$ cat config.mk
export PLATFORM = asap7
export DESIGN_NAME = pipeline_hazard_controller
export DESIGN_NICKNAME = d
export VERILOG_FILES = /design/src/rtl/pipeline_hazard_controller_pkg.sv /design/src/rtl/pipeline_hazard_controller_sat_counter.sv /design/src/rtl/pipeline_hazard_controller.sv
export SDC_FILE = /design/constraint.sdc
export NUM_CORES = 1
export LEC_CHECK = 0
export ABC_AREA = 1
export BUFFER_PORTS_ARGS = -buffer_cell BUFx4_ASAP7_75t_R
export CORE_MARGIN = 1
export CORE_UTILIZATION = 60
export CORNER = TC
export CTS_BUF_LIST = BUFx8_ASAP7_75t_R
export CTS_CLUSTER_SIZE = 10
export DETAILED_ROUTE_END_ITERATION = 16
export PLACE_DENSITY = 0.89
export SLEW_MARGIN = 20
export SYNTH_ARGS = -nofsm -noshare
export SYNTH_HDL_FRONTEND = slang
export SYNTH_SLANG_ARGS = --single-unit
export TNS_END_PERCENT = 30
$ cat constraint.sdc
# times in ps, capacitances in fF
create_clock -name CLK -period 800 [get_ports CLK]
set_input_delay 40 -clock CLK [delete_from_list [all_inputs] [get_ports CLK]]
set_output_delay 40 -clock CLK [all_outputs]
set_load 5 [all_outputs]
$ cat src/rtl/pipeline_hazard_controller_pkg.sv
// Shared types and constants for the pipeline hazard controller.
// Holds the sequencing state encoding and register-file constants.
package pipeline_hazard_controller_pkg;

  typedef enum logic {
    ST_RUN              = 1'b0,
    ST_REDIRECT_PENDING = 1'b1
  } hz_state_e;

  localparam logic [4:0] REG_ZERO = 5'd0;

  // A load in EX feeds a source the ID instruction actually reads; x0 never hazards.
  function automatic logic load_use_hazard(
    input logic       ex_mem_read,
    input logic [4:0] ex_rd,
    input logic [4:0] rs1,
    input logic       uses_rs1,
    input logic [4:0] rs2,
    input logic       uses_rs2
  );
    return ex_mem_read && (ex_rd != REG_ZERO) &&
           ((uses_rs1 && (rs1 == ex_rd)) || (uses_rs2 && (rs2 == ex_rd)));
  endfunction

endpackage

$ cat src/rtl/pipeline_hazard_controller_sat_counter.sv
// Saturating up-counter with enable and asynchronous active-high reset.
// Sticks at all-ones instead of wrapping.
module sat_counter #(
  parameter int WIDTH = 16
) (
  input  logic             CLK,
  input  logic             RESET,
  input  logic             EN,
  output logic [WIDTH-1:0] COUNT
);

  always_ff @(posedge CLK or posedge RESET) begin
    if (RESET)                   COUNT <= '0;
    else if (EN && (COUNT != '1)) COUNT <= COUNT + 1'b1;
  end

endmodule

$ cat src/rtl/pipeline_hazard_controller.sv
// Five-stage pipeline sequencer: per-cycle hold/flush of the pipeline registers
// and PC select, covering memory freezes, load-use bubbles and branch redirects.
module pipeline_hazard_controller
  import pipeline_hazard_controller_pkg::*;
#(
  parameter int COUNTER_WIDTH = 16
) (
  input  logic                     CLK,
  input  logic                     RESET,
  input  logic                     IMEM_BUSYWAIT,
  input  logic                     DMEM_BUSYWAIT,
  input  logic [4:0]               ID_RS1_ADDR,
  input  logic [4:0]               ID_RS2_ADDR,
  input  logic                     ID_USES_RS1,
  input  logic                     ID_USES_RS2,
  input  logic [4:0]               EX_RD_ADDR,
  input  logic                     EX_MEM_READ,
  input  logic                     EX_BRANCH_TAKEN,
  input  logic [31:0]              EX_BRANCH_TARGET,
  output logic                     PC_HOLD,
  output logic                     PC_REDIRECT,
  output logic [31:0]              REDIRECT_ADDR,
  output logic                     IF_ID_HOLD,
  output logic                     ID_EX_HOLD,
  output logic                     EX_MEM_HOLD,
  output logic                     MEM_WB_HOLD,
  output logic                     IF_ID_FLUSH,
  output logic                     ID_EX_FLUSH,
  output logic [COUNTER_WIDTH-1:0] STALL_COUNT,
  output logic [COUNTER_WIDTH-1:0] FLUSH_COUNT
);

  hz_state_e   state, state_nxt;
  logic [31:0] target_q;
  logic        latch_target;
  logic        hazard;

  assign hazard = load_use_hazard(EX_MEM_READ, EX_RD_ADDR, ID_RS1_ADDR, ID_USES_RS1,
                                  ID_RS2_ADDR, ID_USES_RS2);

  always_ff @(posedge CLK or posedge RESET) begin
    if (RESET) begin
      state    <= ST_RUN;
      target_q <= '0;
    end else begin
      state <= state_nxt;
      if (latch_target) target_q <= EX_BRANCH_TARGET;
    end
  end

  always_comb begin
    state_nxt     = state;
    latch_target  = 1'b0;
    PC_HOLD       = 1'b0;
    PC_REDIRECT   = 1'b0;
    REDIRECT_ADDR = EX_BRANCH_TARGET;
    IF_ID_HOLD    = 1'b0;
    ID_EX_HOLD    = 1'b0;
    EX_MEM_HOLD   = 1'b0;
    MEM_WB_HOLD   = 1'b0;
    IF_ID_FLUSH   = 1'b0;
    ID_EX_FLUSH   = 1'b0;
    if (RESET) begin
      REDIRECT_ADDR = '0;
    end else if (DMEM_BUSYWAIT) begin
      // Global freeze: EX is re-presented afterwards, so its branch is ignored now.
      PC_HOLD     = 1'b1;
      IF_ID_HOLD  = 1'b1;
      ID_EX_HOLD  = 1'b1;
      EX_MEM_HOLD = 1'b1;
      MEM_WB_HOLD = 1'b1;
    end else begin
      unique case (state)
        ST_RUN: begin
          if (EX_BRANCH_TAKEN) begin
            IF_ID_FLUSH = 1'b1;
            ID_EX_FLUSH = 1'b1;
            if (IMEM_BUSYWAIT) begin
              // Fetch in flight: park the target until the fetch returns.
              PC_HOLD      = 1'b1;
              latch_target = 1'b1;
              state_nxt    = ST_REDIRECT_PENDING;
            end else begin
              PC_REDIRECT = 1'b1;
            end
          end else if (hazard || IMEM_BUSYWAIT) begin
            PC_HOLD     = 1'b1;
            IF_ID_HOLD  = 1'b1;
            ID_EX_FLUSH = 1'b1;
          end
        end
        ST_REDIRECT_PENDING: begin
          REDIRECT_ADDR = target_q;
          IF_ID_FLUSH   = 1'b1;
          ID_EX_FLUSH   = 1'b1;
          if (IMEM_BUSYWAIT) begin
            PC_HOLD = 1'b1;
          end else begin
            PC_REDIRECT = 1'b1;
            state_nxt   = ST_RUN;
          end
        end
        default: state_nxt = ST_RUN;
      endcase
    end
  end

  sat_counter #(.WIDTH(COUNTER_WIDTH)) u_stall_cnt (
    .CLK   (CLK),
    .RESET (RESET),
    .EN    (PC_HOLD),
    .COUNT (STALL_COUNT)
  );

  sat_counter #(.WIDTH(COUNTER_WIDTH)) u_flush_cnt (
    .CLK   (CLK),
    .RESET (RESET),
    .EN    (IF_ID_FLUSH),
    .COUNT (FLUSH_COUNT)
  );

endmodule

Yosys cells after proc, flatten, opt, wreduce, memory -nomap -nowiden
Cells that the tools add are included.
{"block": "word_totals", "ff_bits": 65, "word_cells": 56, "out_inout_bits": 72, "in_bits": 55}
{"block": "classes", "n_mux": 33, "n_reduce_logical": 10, "bitwise_logic": 3, "n_eq_ne": 4, "addsub": 2}
{"operator": "32-bit two-way mux", "n": 3}
{"operator": "16-bit by 1-bit adder with 16-bit output, second input constant", "n": 2}
{"operator": "16-bit inequality test, second input constant", "n": 2}
{"operator": "1-bit two-way mux", "n": 25}
{"operator": "5-bit == test", "n": 2}
{"operator": "1-bit one-hot mux with 2 select lines", "n": 5}
{"operator": "1-bit logical AND", "n": 6}
{"operator": "5-bit nonzero test", "n": 1}
{"operator": "1-bit NOT", "n": 3}
{"operator": "1-bit logical OR", "n": 2}
{"operator": "2-bit AND reduction", "n": 1}

Depth between registers and ports, before layout
Gate-level depths: netlist of run 1.
{"block": "depth", "word_depth": 11, "mapped_depth": 11, "mapped_depth_nobuf": 10}

Hierarchy
Synthesis of run 1 repeated with hierarchy kept, for this count alone.
{"block": "unflattened", "hier_cells": 472, "hier_area_um2": 66.179}
{"module": "sat_counter", "cells_each": 123, "area_each_um2": 17.029, "instances": 2}
{"module": "pipeline_hazard_controller", "cells_each": 226, "area_each_um2": 32.120, "instances": 1}

Least setup slack after synthesis of run 1
No wires, ideal clock.
{"block": "synth_timing", "kind": "register -> register", "from": "reg u_stall_cnt.COUNT[1]", "to": "reg u_stall_cnt.COUNT[7]", "slack_ps": 449.7, "setup_time_ps": 24.5, "arrival_time_ps": 325.8, "t_required_ps": 775.5, "path_buffers": 1, "path_stages_with_launch": 10, "cell_sequence": "DFFASRHQNx1 > NOR3x2 > NAND3x2 > NOR3x2 > NAND3x2 > NOR3x2 > AOI21x1 > BUFx12f > NAND2x2 > NAND2x2"}
{"block": "synth_between", "elab_chain_len": 2}
{"element": "from (decl)", "line_no": "pipeline_hazard_controller_sat_counter.sv:9", "text": "output logic [WIDTH-1:0] COUNT"}
{"element": "from (signal assigned)", "line_no": "pipeline_hazard_controller_sat_counter.sv:14", "text": "else if (EN && (COUNT != '1)) COUNT <= COUNT + 1'b1;"}
{"element": "branches (longest 2 deep; another with 16-bit by 1-bit adder with 16-bit output)"}
Several ways; the timed one is not identified.
A chain may end at the register's enable or synchronous reset.

Worst setup path in the final report of run 1
{"block": "layout_timing", "from": "reg u_stall_cnt.COUNT[1]", "to": "reg u_stall_cnt.COUNT[6]"}
Same word-level chain as after synthesis.

==> run_results.csv, run 1 <==
group,metric,value,unit
floorplanning,die_y,12.3,microns
routing,via_per_inst,6.49,
sta,finalSetupTns,0,ps
routing,drt-pass1-iter-count,4,
placed_design,port_buffers,126,
placed_design,pre_cts_ws,383,ps
yosys,async_flop_share,100,%
worst_setup_path,crit_fanout,15,
sta,fin_crit_sh,51.6,%
yosys,synth_top_area_share,38.4,%
run_status,status,"complete, no violations",
yosys,synth_top_area_cell,"DFFASRHQNx1",
clocking,post-cts-setup-buffers,0,
routing,ant_nets,0,
global_route,overflow,0,
clocking,clk_latency,53,ps
yosys,yosys.cell_types.count,30,
floorplanning,coreArea,102,sq um
routing,m2Wirelength,407,microns
sta,tightest_slew,214,ps
cells_and_area,finalNonFillerCells,708,
sta,finalSetupViolations,0,
floorplanning,start_util,62.6,%
yosys,synthCells,449,
hold_path,min_from,"EX_BRANCH_TARGET[7]",
routing,m3_length,603,microns
clocking,cts.sinks,65,
global_route,grt_max_degree,65,
placed_design,place_hpwl,933,microns
worst_setup_path,startpoint_type,"flip-flop",
yosys,ys.flop_type,"DFFASRHQNx1",
global_route,grt_pass1_wl,2.05,mm
cells_and_area,nets,685,
cells_and_area,drive_above_1_share,40.1,%
routing,remaining_drc_errors,0,
routing,drt-initial-drc-count,168,
sta,rsz0062_at_grt,"false",
sta,finalHoldViolations,0,
floorplanning,io_pins,127,
placed_design,placed_area,80.4,sq um
routing,routed_wl,1.22,mm
floorplanning,rows,37,
clocking,cts_tree,"done",
floorplanning,die_x,12.3,microns
placed_design,placed_cells,693,
worst_setup_path,end_kind,"flip-flop",
pwr,leakagePower,64.5,nW
worst_setup_path,reg2reg_from,"u_stall_cnt.COUNT[1]",
clocking,cts.htree.levels,3,
sta,relSlewSlack,33.0,%
clocking,cts_resized,0,
worst_setup_path,critPathRequiredTime,834,ps
cells_and_area,num-fill-cells,493,
routing,routedWlPerCell,1.73,microns
yosys,yosysWarnings,1,
run,max-cap-violations,0,
yosys,synth.area.top_cells,"DFFASRHQNx1, OAI21x1, NOR2x1, XOR2x2, NAND2x1",
sta,fmax,2.42,GHz
sta,layout_setup_ws,387,ps
sta,slew_viol_final,0,
sta,clock_skew,2.81,ps
pwr,max-vdd-ir-drop,2.17,mV
clocking,clk_path_buf_depth,2,
pwr,p_per_area,4850,nW/um^2
yosys,ys_ff_latch,65,
yosys,synth_common_cells,"DFFASRHQNx1, NOR2x1, NAND2x1",
routing,via_count,4598,
worst_setup_path,startpoint,"u_stall_cnt.COUNT[1]",
clocking,cts_buffers,9,
yosys,syn_area,64.1,sq um
yosys,syn_area_per_cell,0.143,sq um
global_route,grt_pass1_vias,4469,
cells_and_area,design_area,82.7,sq um
clocking,cts-root-buf,"BUFx8",
yosys,synth_most_common_cell,"DFFASRHQNx1",
hold_path,hold_class,"input port to flip-flop",
routing,routed-wl-m4,147,microns
worst_setup_path,worstSetupPathType,"flip-flop to flip-flop",
cells_and_area,area_growth,29.0,%
clocking,holdBufCountCts,0,
worst_setup_path,arrival,447,ps
placed_design,gp_congestion,0.540,
cells_and_area,diodes,0,
sta,final.min_clock_period,413,ps
global_route,grt_usage,10.3,%
clocking,path_clk_slew,15,ps
yosys,ys_seq_area_share,38.4,%
floorplanning,dieArea,152,sq um
==> area by class of cell <==
| type | count | area, sq um | area share (%) |
|---|---|---|---|
| well taps | 74 | 2.16 | 2.61 |
| clock buffers | 12 | 2.10 | 2.54 |
| tie cells | 65 | 2.84 | 3.44 |
| multi-input cells | 311 | 35.2 | 42.6 |
| inverters | 47 | 2.14 | 2.59 |
| repair buffers | 131 | 13.4 | 16.2 |
| flip-flops and latches | 65 | 24.6 | 29.8 |
| clock inverters | 3 | 0.190 | 0.229 |
==> routing by layer <==
metal	track usage, %	vias up	share of wire [%]
M4	4.79	74	12
M5	4.35	0	5.4
M6	0	0	0
M2	21.2	2475	33
M1	-	1746	-
M7	0	-	0
M3	20.3	303	49
==> cell usage in the layout (no fill, tap or decap), drive strengths merged <==
| master | count |
|---|---|
| NAND2 | 70 |
| NAND3 | 5 |
| INV | 50 |
| AO21 | 37 |
| OR2 | 1 |
| BUF | 143 |
| XOR2 | 29 |
| OAI21 | 43 |
| AND3 | 7 |
| DFFASRHQN | 65 |
| TIEHI | 65 |
| OA21 | 1 |
| OR3 | 1 |
| NOR3 | 6 |
| AOI21 | 3 |
| OR4 | 1 |
| XNOR2 | 10 |
| AND2 | 4 |
| AND4 | 5 |
| NOR2 | 56 |
| OA211 | 32 |
==> state kept, by name, indices dropped and copies added, names as in the netlist <==
name / flops
target_q: 32
u_flush_cnt.COUNT: 16
u_stall_cnt.COUNT: 16
state: 1
==> metrics by stage <==
stage | power [mW] | util (%) | hold slack [ps]
2_1_floorplan | 0.271 | - | 47.9
3_3_place_gp | 0.312 | 78.2 | 72.9
3_5_place_dp | 0.317 | 78.5 | 73.3
4_1_cts | 0.403 | 80.7 | 15.8
5_1_grt | 0.415 | 80.7 | 13.7
6_report | 0.402 | 80.7 | 15.4
==> where the power goes <==
group	switching [mW]	internal, mW
logic	0.0944	0.0833
clock network	0.0352	0.0517
registers	0.0249	0.112
==> final timing paths <==
path                                         end  slack, ps  cells after the start
setup / recovery            u_stall_cnt.COUNT[6]        387                      9
hold / removal                       target_q[7]         15                      2
setup reg to reg            u_stall_cnt.COUNT[6]        387                      9
hold reg to reg            u_stall_cnt.COUNT[13]         78                      3
max in group asynchronous  u_flush_cnt.COUNT[10]        625                      3
min in group asynchronous            target_q[8]         21                      2
==> critical path, stage by stage (launching register included) <==
cell and delay [ps]:
DFFASRHQNx1 82, NOR3x2 34, NAND3x2 28, NOR3x2 29, NAND3x2 35, NOR3x2 51
AOI21x1 68, BUFx6f 39, NAND2x2 13, NAND2x2 10
==> logic make-up (layout without fill, tap and decap cells) <==
family	Yosys count	in the layout	share of synthesized area [%]
other	1	65	0.0682
AO/OA/AOI/OAI	116	116	19.4
AND/OR/NAND/NOR	156	156	25.8
flip-flops	65	65	38.4
XOR/XNOR	39	39	9.75
buffers and inverters	72	193	6.55
No activity file was read; power rests on OpenSTA's default activity.
==> run 2, diff against run 1 <==
- ABC_AREA: 1 -> 0
- CORE_UTILIZATION: 60 -> 54
- PLACE_DENSITY: 0.89 -> 0.83
- clock period: 800 -> 390 ps (I/O delays scaled with it)
==> run_results.csv, run 2 <==
group,metric,value,unit
sta,fmax,2.62,GHz
clocking,cts.htree.levels,3,
worst_setup_path,startpoint,"u_stall_cnt.COUNT[2]",
global_route,grt_pass1_vias,4040,
floorplanning,coreArea,96.6,sq um
sta,slew_viol_final,0,
yosys,synth_common_cells,"DFFASRHQNx1, NAND2x1, INVx1",
yosys,syn_area,53.7,sq um
yosys,ys_ff_latch,65,
cells_and_area,design_area,75.5,sq um
yosys,ys_seq_area_share,45.9,%
cells_and_area,nets,642,
yosys,synth_comb_area_leader,"simple AND/OR/NAND/NOR gates",
cells_and_area,fin_util,78.2,%
cells_and_area,top_regs,"target_q (32), u_flush_cnt.COUNT (16), u_stall_cnt.COUNT (16)",
clocking,cts_buffers,9,
cells_and_area,top_register,"target_q",
sta,fin_crit_sh,98.0,%
cells_and_area,final_cell_mix,"BUFx4, NAND2x1, DFFASRHQNx1, TIEHIx1, INVx1",
placed_design,gp_congestion,0.543,
sta,final.min_clock_period,382,ps
yosys,synth_compound_area_share,16.3,%
routing,ant_nets,0,
cells_and_area,diodes,0,
sta,finalHoldViolations,0,
cells_and_area,area_growth,40.6,%
placed_design,place_hpwl,815,microns
pwr,p_per_area,10200,nW/um^2
clocking,cts_tree,"done",
yosys,ys.flop_type,"DFFASRHQNx1",
global_route,overflow,0,
floorplanning,rows,36,
hold_path,hold_class,"input port to flip-flop",
sta,finalSetupViolations,0,
yosys,synthCells,365,
clocking,clk_latency,53,ps
routing,remaining_drc_errors,0,
clocking,cts_resized,0,
clocking,cts-root-buf,"BUFx8",
yosys,synth_top_area_cell,"DFFASRHQNx1",
global_route,grt_usage,9.69,%
worst_setup_path,reg2reg_from,"u_stall_cnt.COUNT[2]",
worst_setup_path,critPathRequiredTime,436,ps
yosys,syn_area_per_cell,0.147,sq um
floorplanning,die_x,12.0,microns
worst_setup_path,crit_fanout,7,
worst_setup_path,end_kind,"flip-flop",
yosys,yosys.cell_types.count,28,
worst_setup_path,r2r-end,"u_stall_cnt.COUNT[11]",
yosys,synth.area.top_cells,"DFFASRHQNx1, NAND2x1, XNOR2x2, OA211x2, OA21x2",
floorplanning,io_pins,127,
yosys,synth-simple-area-share,21.4,%
sta,rsz0062_at_grt,"false",
clocking,cts.sinks,65,
floorplanning,dieArea,143,sq um
clocking,path_clk_slew,14,ps
run_status,status,"complete, no violations",
yosys,synth_top_area_share,45.9,%
routing,via_count,4231,
routing,routedWlPerCell,1.71,microns
cells_and_area,layout_commonest_cell,"BUFx4",
yosys,synth_fa_ha_area_share,0,%
global_route,grt_pass1_wl,1.88,mm
clocking,post-cts-setup-buffers,0,
worst_setup_path,startpoint_type,"flip-flop",
yosys,synth_xor_area_share,10.1,%
cells_and_area,largest_reg_flops,32,
worst_setup_path,worstSetupPathType,"flip-flop to flip-flop",
floorplanning,die_y,12.0,microns
pwr,max-vdd-ir-drop,3.58,mV
worst_setup_path,regToRegSetupSlack,8,ps
worst_setup_path,r2r_cells,7,
placed_design,placed_area,70.8,sq um
global_route,grt_max_degree,84,
worst_setup_path,arrival,428,ps
sta,clock_skew,3.23,ps
sta,finalSetupTns,0,ps
run,max-cap-violations,0,
routing,drt-initial-drc-count,118,
sta,relSlewSlack,45.2,%
yosys,async_flop_share,100,%
floorplanning,start_util,55.6,%
yosys,yosysWarnings,1,
placed_design,port_buffers,126,
cells_and_area,drive_above_1_share,49.9,%
worst_setup_path,cp-endpoint,"u_stall_cnt.COUNT[11]",
routing,via_per_inst,6.38,
routing,routed_wl,1.14,mm
sta,tightest_slew,176,ps
clocking,clk_path_buf_depth,2,
pwr,leakagePower,58.8,nW
routing,drt-pass1-iter-count,4,
run 2: worst max-delay path, cell delays in order (launching register included):
cell	delay (ps)
DFFASRHQNx1	68
OR5x1	54
OR2x2	32
OR5x1	59
OR4x2	64
NOR2x1	35
OR4x2	29
XNOR2x2	35
run 2: worst min path at each step:
stage / start / to / cells after the start
after floorplan: EX_BRANCH_TARGET[0] / target_q[0] / 1
after global placement: RESET / u_flush_cnt.COUNT[12] / 2
after detailed placement: RESET / u_flush_cnt.COUNT[11] / 2
after CTS: EX_BRANCH_TARGET[23] / target_q[23] / 2
after global routing: IMEM_BUSYWAIT / state / 2
final: IMEM_BUSYWAIT / state / 2
run 2: area by class of cell:
type / count / area [sq um]
Clock inverter: 3 / 0.190
Fill cell: 485 / 21.0
Tap cell: 72 / 2.10
Tie cell: 65 / 2.84
Inverter: 42 / 1.85
Multi-Input combinational cell: 238 / 25.8
Timing Repair Buffer: 166 / 16.1
Sequential cell: 65 / 24.6
Clock buffer: 12 / 2.10
run 2: repair_timing:
item / 4_1_cts / 5_1_grt
setup endpoints to repair: 0 / 3
hold endpoints to repair: 43 / 3
hold buffers: 30 / 3
run 2: per-layer routing:
metal	global-route usage, %	wire length (microns)	up-vias	share of wire (%)
M3	18.0	536	292	47
M4	5.05	138	69	12
M5	3.44	52	0	4.6
M7	0	0	-	0
M1	-	-	1590	-
M6	0	0	0	0
M2	21.6	408	2280	36
run 2: report_power, final:
group / internal (mW) / switching [mW] / total, mW
clock network: 0.106 / 0.0708 / 0.177
registers: 0.242 / 0.0421 / 0.284
logic: 0.155 / 0.154 / 0.309
run 2: kinds of logic after synthesis:
kind of cell	after synthesis
buffers and inverters	62
other	1
AND/OR/NAND/NOR	123
AO/OA/AOI/OAI	81
flip-flops	65
XOR/XNOR	33
run 2: metrics by stage:
| step | hold slack [ps] | power (mW) | cells | setup slack, ps |
|---|---|---|---|---|
| final | 1.70 | 0.770 | 663 | 7.64 |
| after global placement | 46.8 | 0.586 | 614 | 15.7 |
| after global routing | 0.102 | 0.794 | 663 | 0.727 |
| after CTS | 0.195 | 0.772 | 659 | 7.37 |
| after floorplan | 30.2 | 0.493 | 429 | 8.01 |
| after detailed placement | 47.4 | 0.591 | 614 | 8.27 |
==> run 3, diff against run 2 <==
- REMOVE_ABC_BUFFERS: default -> 1
==> run_results.csv, run 3 (synthesis results as in run 2) <==
group,metric,value,unit
run_status,status,"complete, no violations",
cells_and_area,fin_util,78.1,%
sta,fin_crit_sh,97.4,%
hold_path,min_from,"EX_BRANCH_TAKEN",
hold_path,holdPathStages,3,
cells_and_area,drive_above_1_share,50.1,%
worst_setup_path,worstSetupPathType,"flip-flop to flip-flop",
routing,via_count,4175,
worst_setup_path,slowest_stage,"DFFASRHQNx1",
clocking,clk_latency,53,ps
cells_and_area,diodes,0,
worst_setup_path,startpoint_type,"flip-flop",
worst_setup_path,r2r_cells,7,
worst_setup_path,reg2reg_from,"u_stall_cnt.COUNT[2]",
floorplanning,io_pins,127,
pwr,power,0.758,mW
worst_setup_path,end_kind,"flip-flop",
hold_path,hold_class,"input port to flip-flop",
worst_setup_path,critPathRequiredTime,425,ps
worst_setup_path,regToRegSetupSlack,10,ps
worst_setup_path,arrival,414,ps
run,max-cap-violations,0,
sta,slew_viol_final,0,
routing,drt-initial-drc-count,141,
global_route,grt_max_degree,65,
worst_setup_path,crit_fanout,7,
floorplanning,die_x,12.0,microns
sta,relSlewSlack,53.0,%
routing,via_per_inst,6.28,
worst_setup_path,critPathMaxStageDelay,70,ps
routing,ant_nets,0,
cells_and_area,largest_reg_flops,32,
clocking,cts.htree.levels,3,
global_route,grt_pass1_vias,3939,
sta,finalSetupViolations,0,
clocking,cts_buffers,9,
sta,hold_slack,11.6,ps
clocking,cts_resized,0,
sta,fmax,2.63,GHz
cells_and_area,nets,643,
hold_path,hold_end,"state",
routing,drt-pass1-iter-count,3,
worst_setup_path,r2r-end,"u_stall_cnt.COUNT[9]",
cells_and_area,layout_commonest_cell,"BUFx4",
cells_and_area,area_growth,40.4,%
routing,routedWlPerCell,1.63,microns
sta,clock_skew,3.33,ps
pwr,p_per_area,10000,nW/um^2
clocking,cts-root-buf,"BUFx8",
clocking,path_clk_slew,15,ps
global_route,overflow,0,
worst_setup_path,crit_buf_inv,0,
routing,routed_wl,1.09,mm
routing,remaining_drc_errors,0,
pwr,leakagePower,58.6,nW
worst_setup_path,crit_chain,"OR5x1 -> OR2x2 -> OR5x1 -> OR4x2 -> NOR2x1 -> OR3x2 -> XNOR2x1",
sta,rsz0062_at_grt,"false",
floorplanning,coreArea,96.6,sq um
clocking,cts.sinks,65,
worst_setup_path,cp_common_cell,"OR5x1",
pwr,max-vdd-ir-drop,3.79,mV
clocking,cts_tree,"done",
worst_setup_path,crit_family,"simple AND/OR/NAND/NOR gates",
floorplanning,die_y,12.0,microns
floorplanning,rows,36,
cells_and_area,top_regs,"target_q (32), u_flush_cnt.COUNT (16), u_stall_cnt.COUNT (16)",
global_route,grt_pass1_wl,1.78,mm
placed_design,gp_congestion,0.551,
cells_and_area,top_register,"target_q",
floorplanning,dieArea,143,sq um
placed_design,port_buffers,126,
global_route,grt_usage,9.20,%
sta,tightest_slew,150,ps
sta,final.min_clock_period,380,ps
placed_design,place_hpwl,802,microns
floorplanning,start_util,55.6,%
sta,finalHoldViolations,0,
cells_and_area,final_cell_mix,"BUFx4, NAND2x1, DFFASRHQNx1, TIEHIx1, INVx1",
clocking,clk_path_buf_depth,2,
[run 3: changes by cell type in the layout (fill, tap and decap cells not counted)]
cell	before	now
INVx2	2	1
INVx5	0	1
BUFx8	12	9
BUFx3	4	6
BUFx6f	3	2
INVx6	0	1
INVx3	0	3
[run 3: per-stage QoR]
step	cell area, sq um	worst slack, ps	std cells	setup TNS (ps)
finish	75.4	10.2	665	0
global route	75.4	0.345	665	0
CTS	75.2	5.65	662	0
floorplan	55.0	-160	409	-2477
global placement	70.7	15.9	614	0
detailed placement	70.7	6.65	614	0
[run 3: what timing repair did]
item | in CTS | in global routing
endpoints found under the setup margin | 0 | 3
setup buffers | 0 | 1
hold buffers | 32 | 1
endpoints found under the hold margin | 32 | 1
[run 3: area by class of cell]
type	count	area, sq um
clock inverters	7	0.569
inverters	42	1.85
clock buffers	9	1.57
repair buffers	167	16.1
tie cells	65	2.84
well taps	72	2.10
multi-input cells	238	25.8
fillers	484	21.2
flip-flops and latches	65	24.6
[run 3: worst max path at each step]
stage / cells after the start / start / to / slack (ps)
2_1_floorplan: 6 / RESET / u_stall_cnt.COUNT[8] / -160
5_1_grt: 7 / u_stall_cnt.COUNT[2] / u_stall_cnt.COUNT[5] / 0.3
6_report: 7 / u_stall_cnt.COUNT[2] / u_stall_cnt.COUNT[9] / 10
3_3_place_gp: 7 / u_stall_cnt.COUNT[2] / u_stall_cnt.COUNT[8] / 16
4_1_cts: 7 / u_stall_cnt.COUNT[2] / u_stall_cnt.COUNT[8] / 6
3_5_place_dp: 7 / u_stall_cnt.COUNT[2] / u_stall_cnt.COUNT[10] / 7
[run 3: layer usage]
| metal | wire [microns] | global-route usage (%) | vias to the layer above |
|---|---|---|---|
| M6 | 0 | 0 | 0 |
| M5 | 44 | 3.36 | 0 |
| M4 | 142 | 5.11 | 59 |
| M7 | 0 | 0 | - |
| M2 | 400 | 20.5 | 2243 |
| M3 | 499 | 16.8 | 279 |
| M1 | - | - | 1594 |
[run 3: power by group]
group,switching [mW],internal (mW),leakage (nW)
Clock,0.0808,0.0864,2.79
Combinational,0.152,0.155,43.9
Sequential,0.0418,0.242,11.9
[run 3: tightest hold or removal path, cell delays in order]
cell    delay [ps]
BUFx4           22
AO21x1          20
OA21x2          16
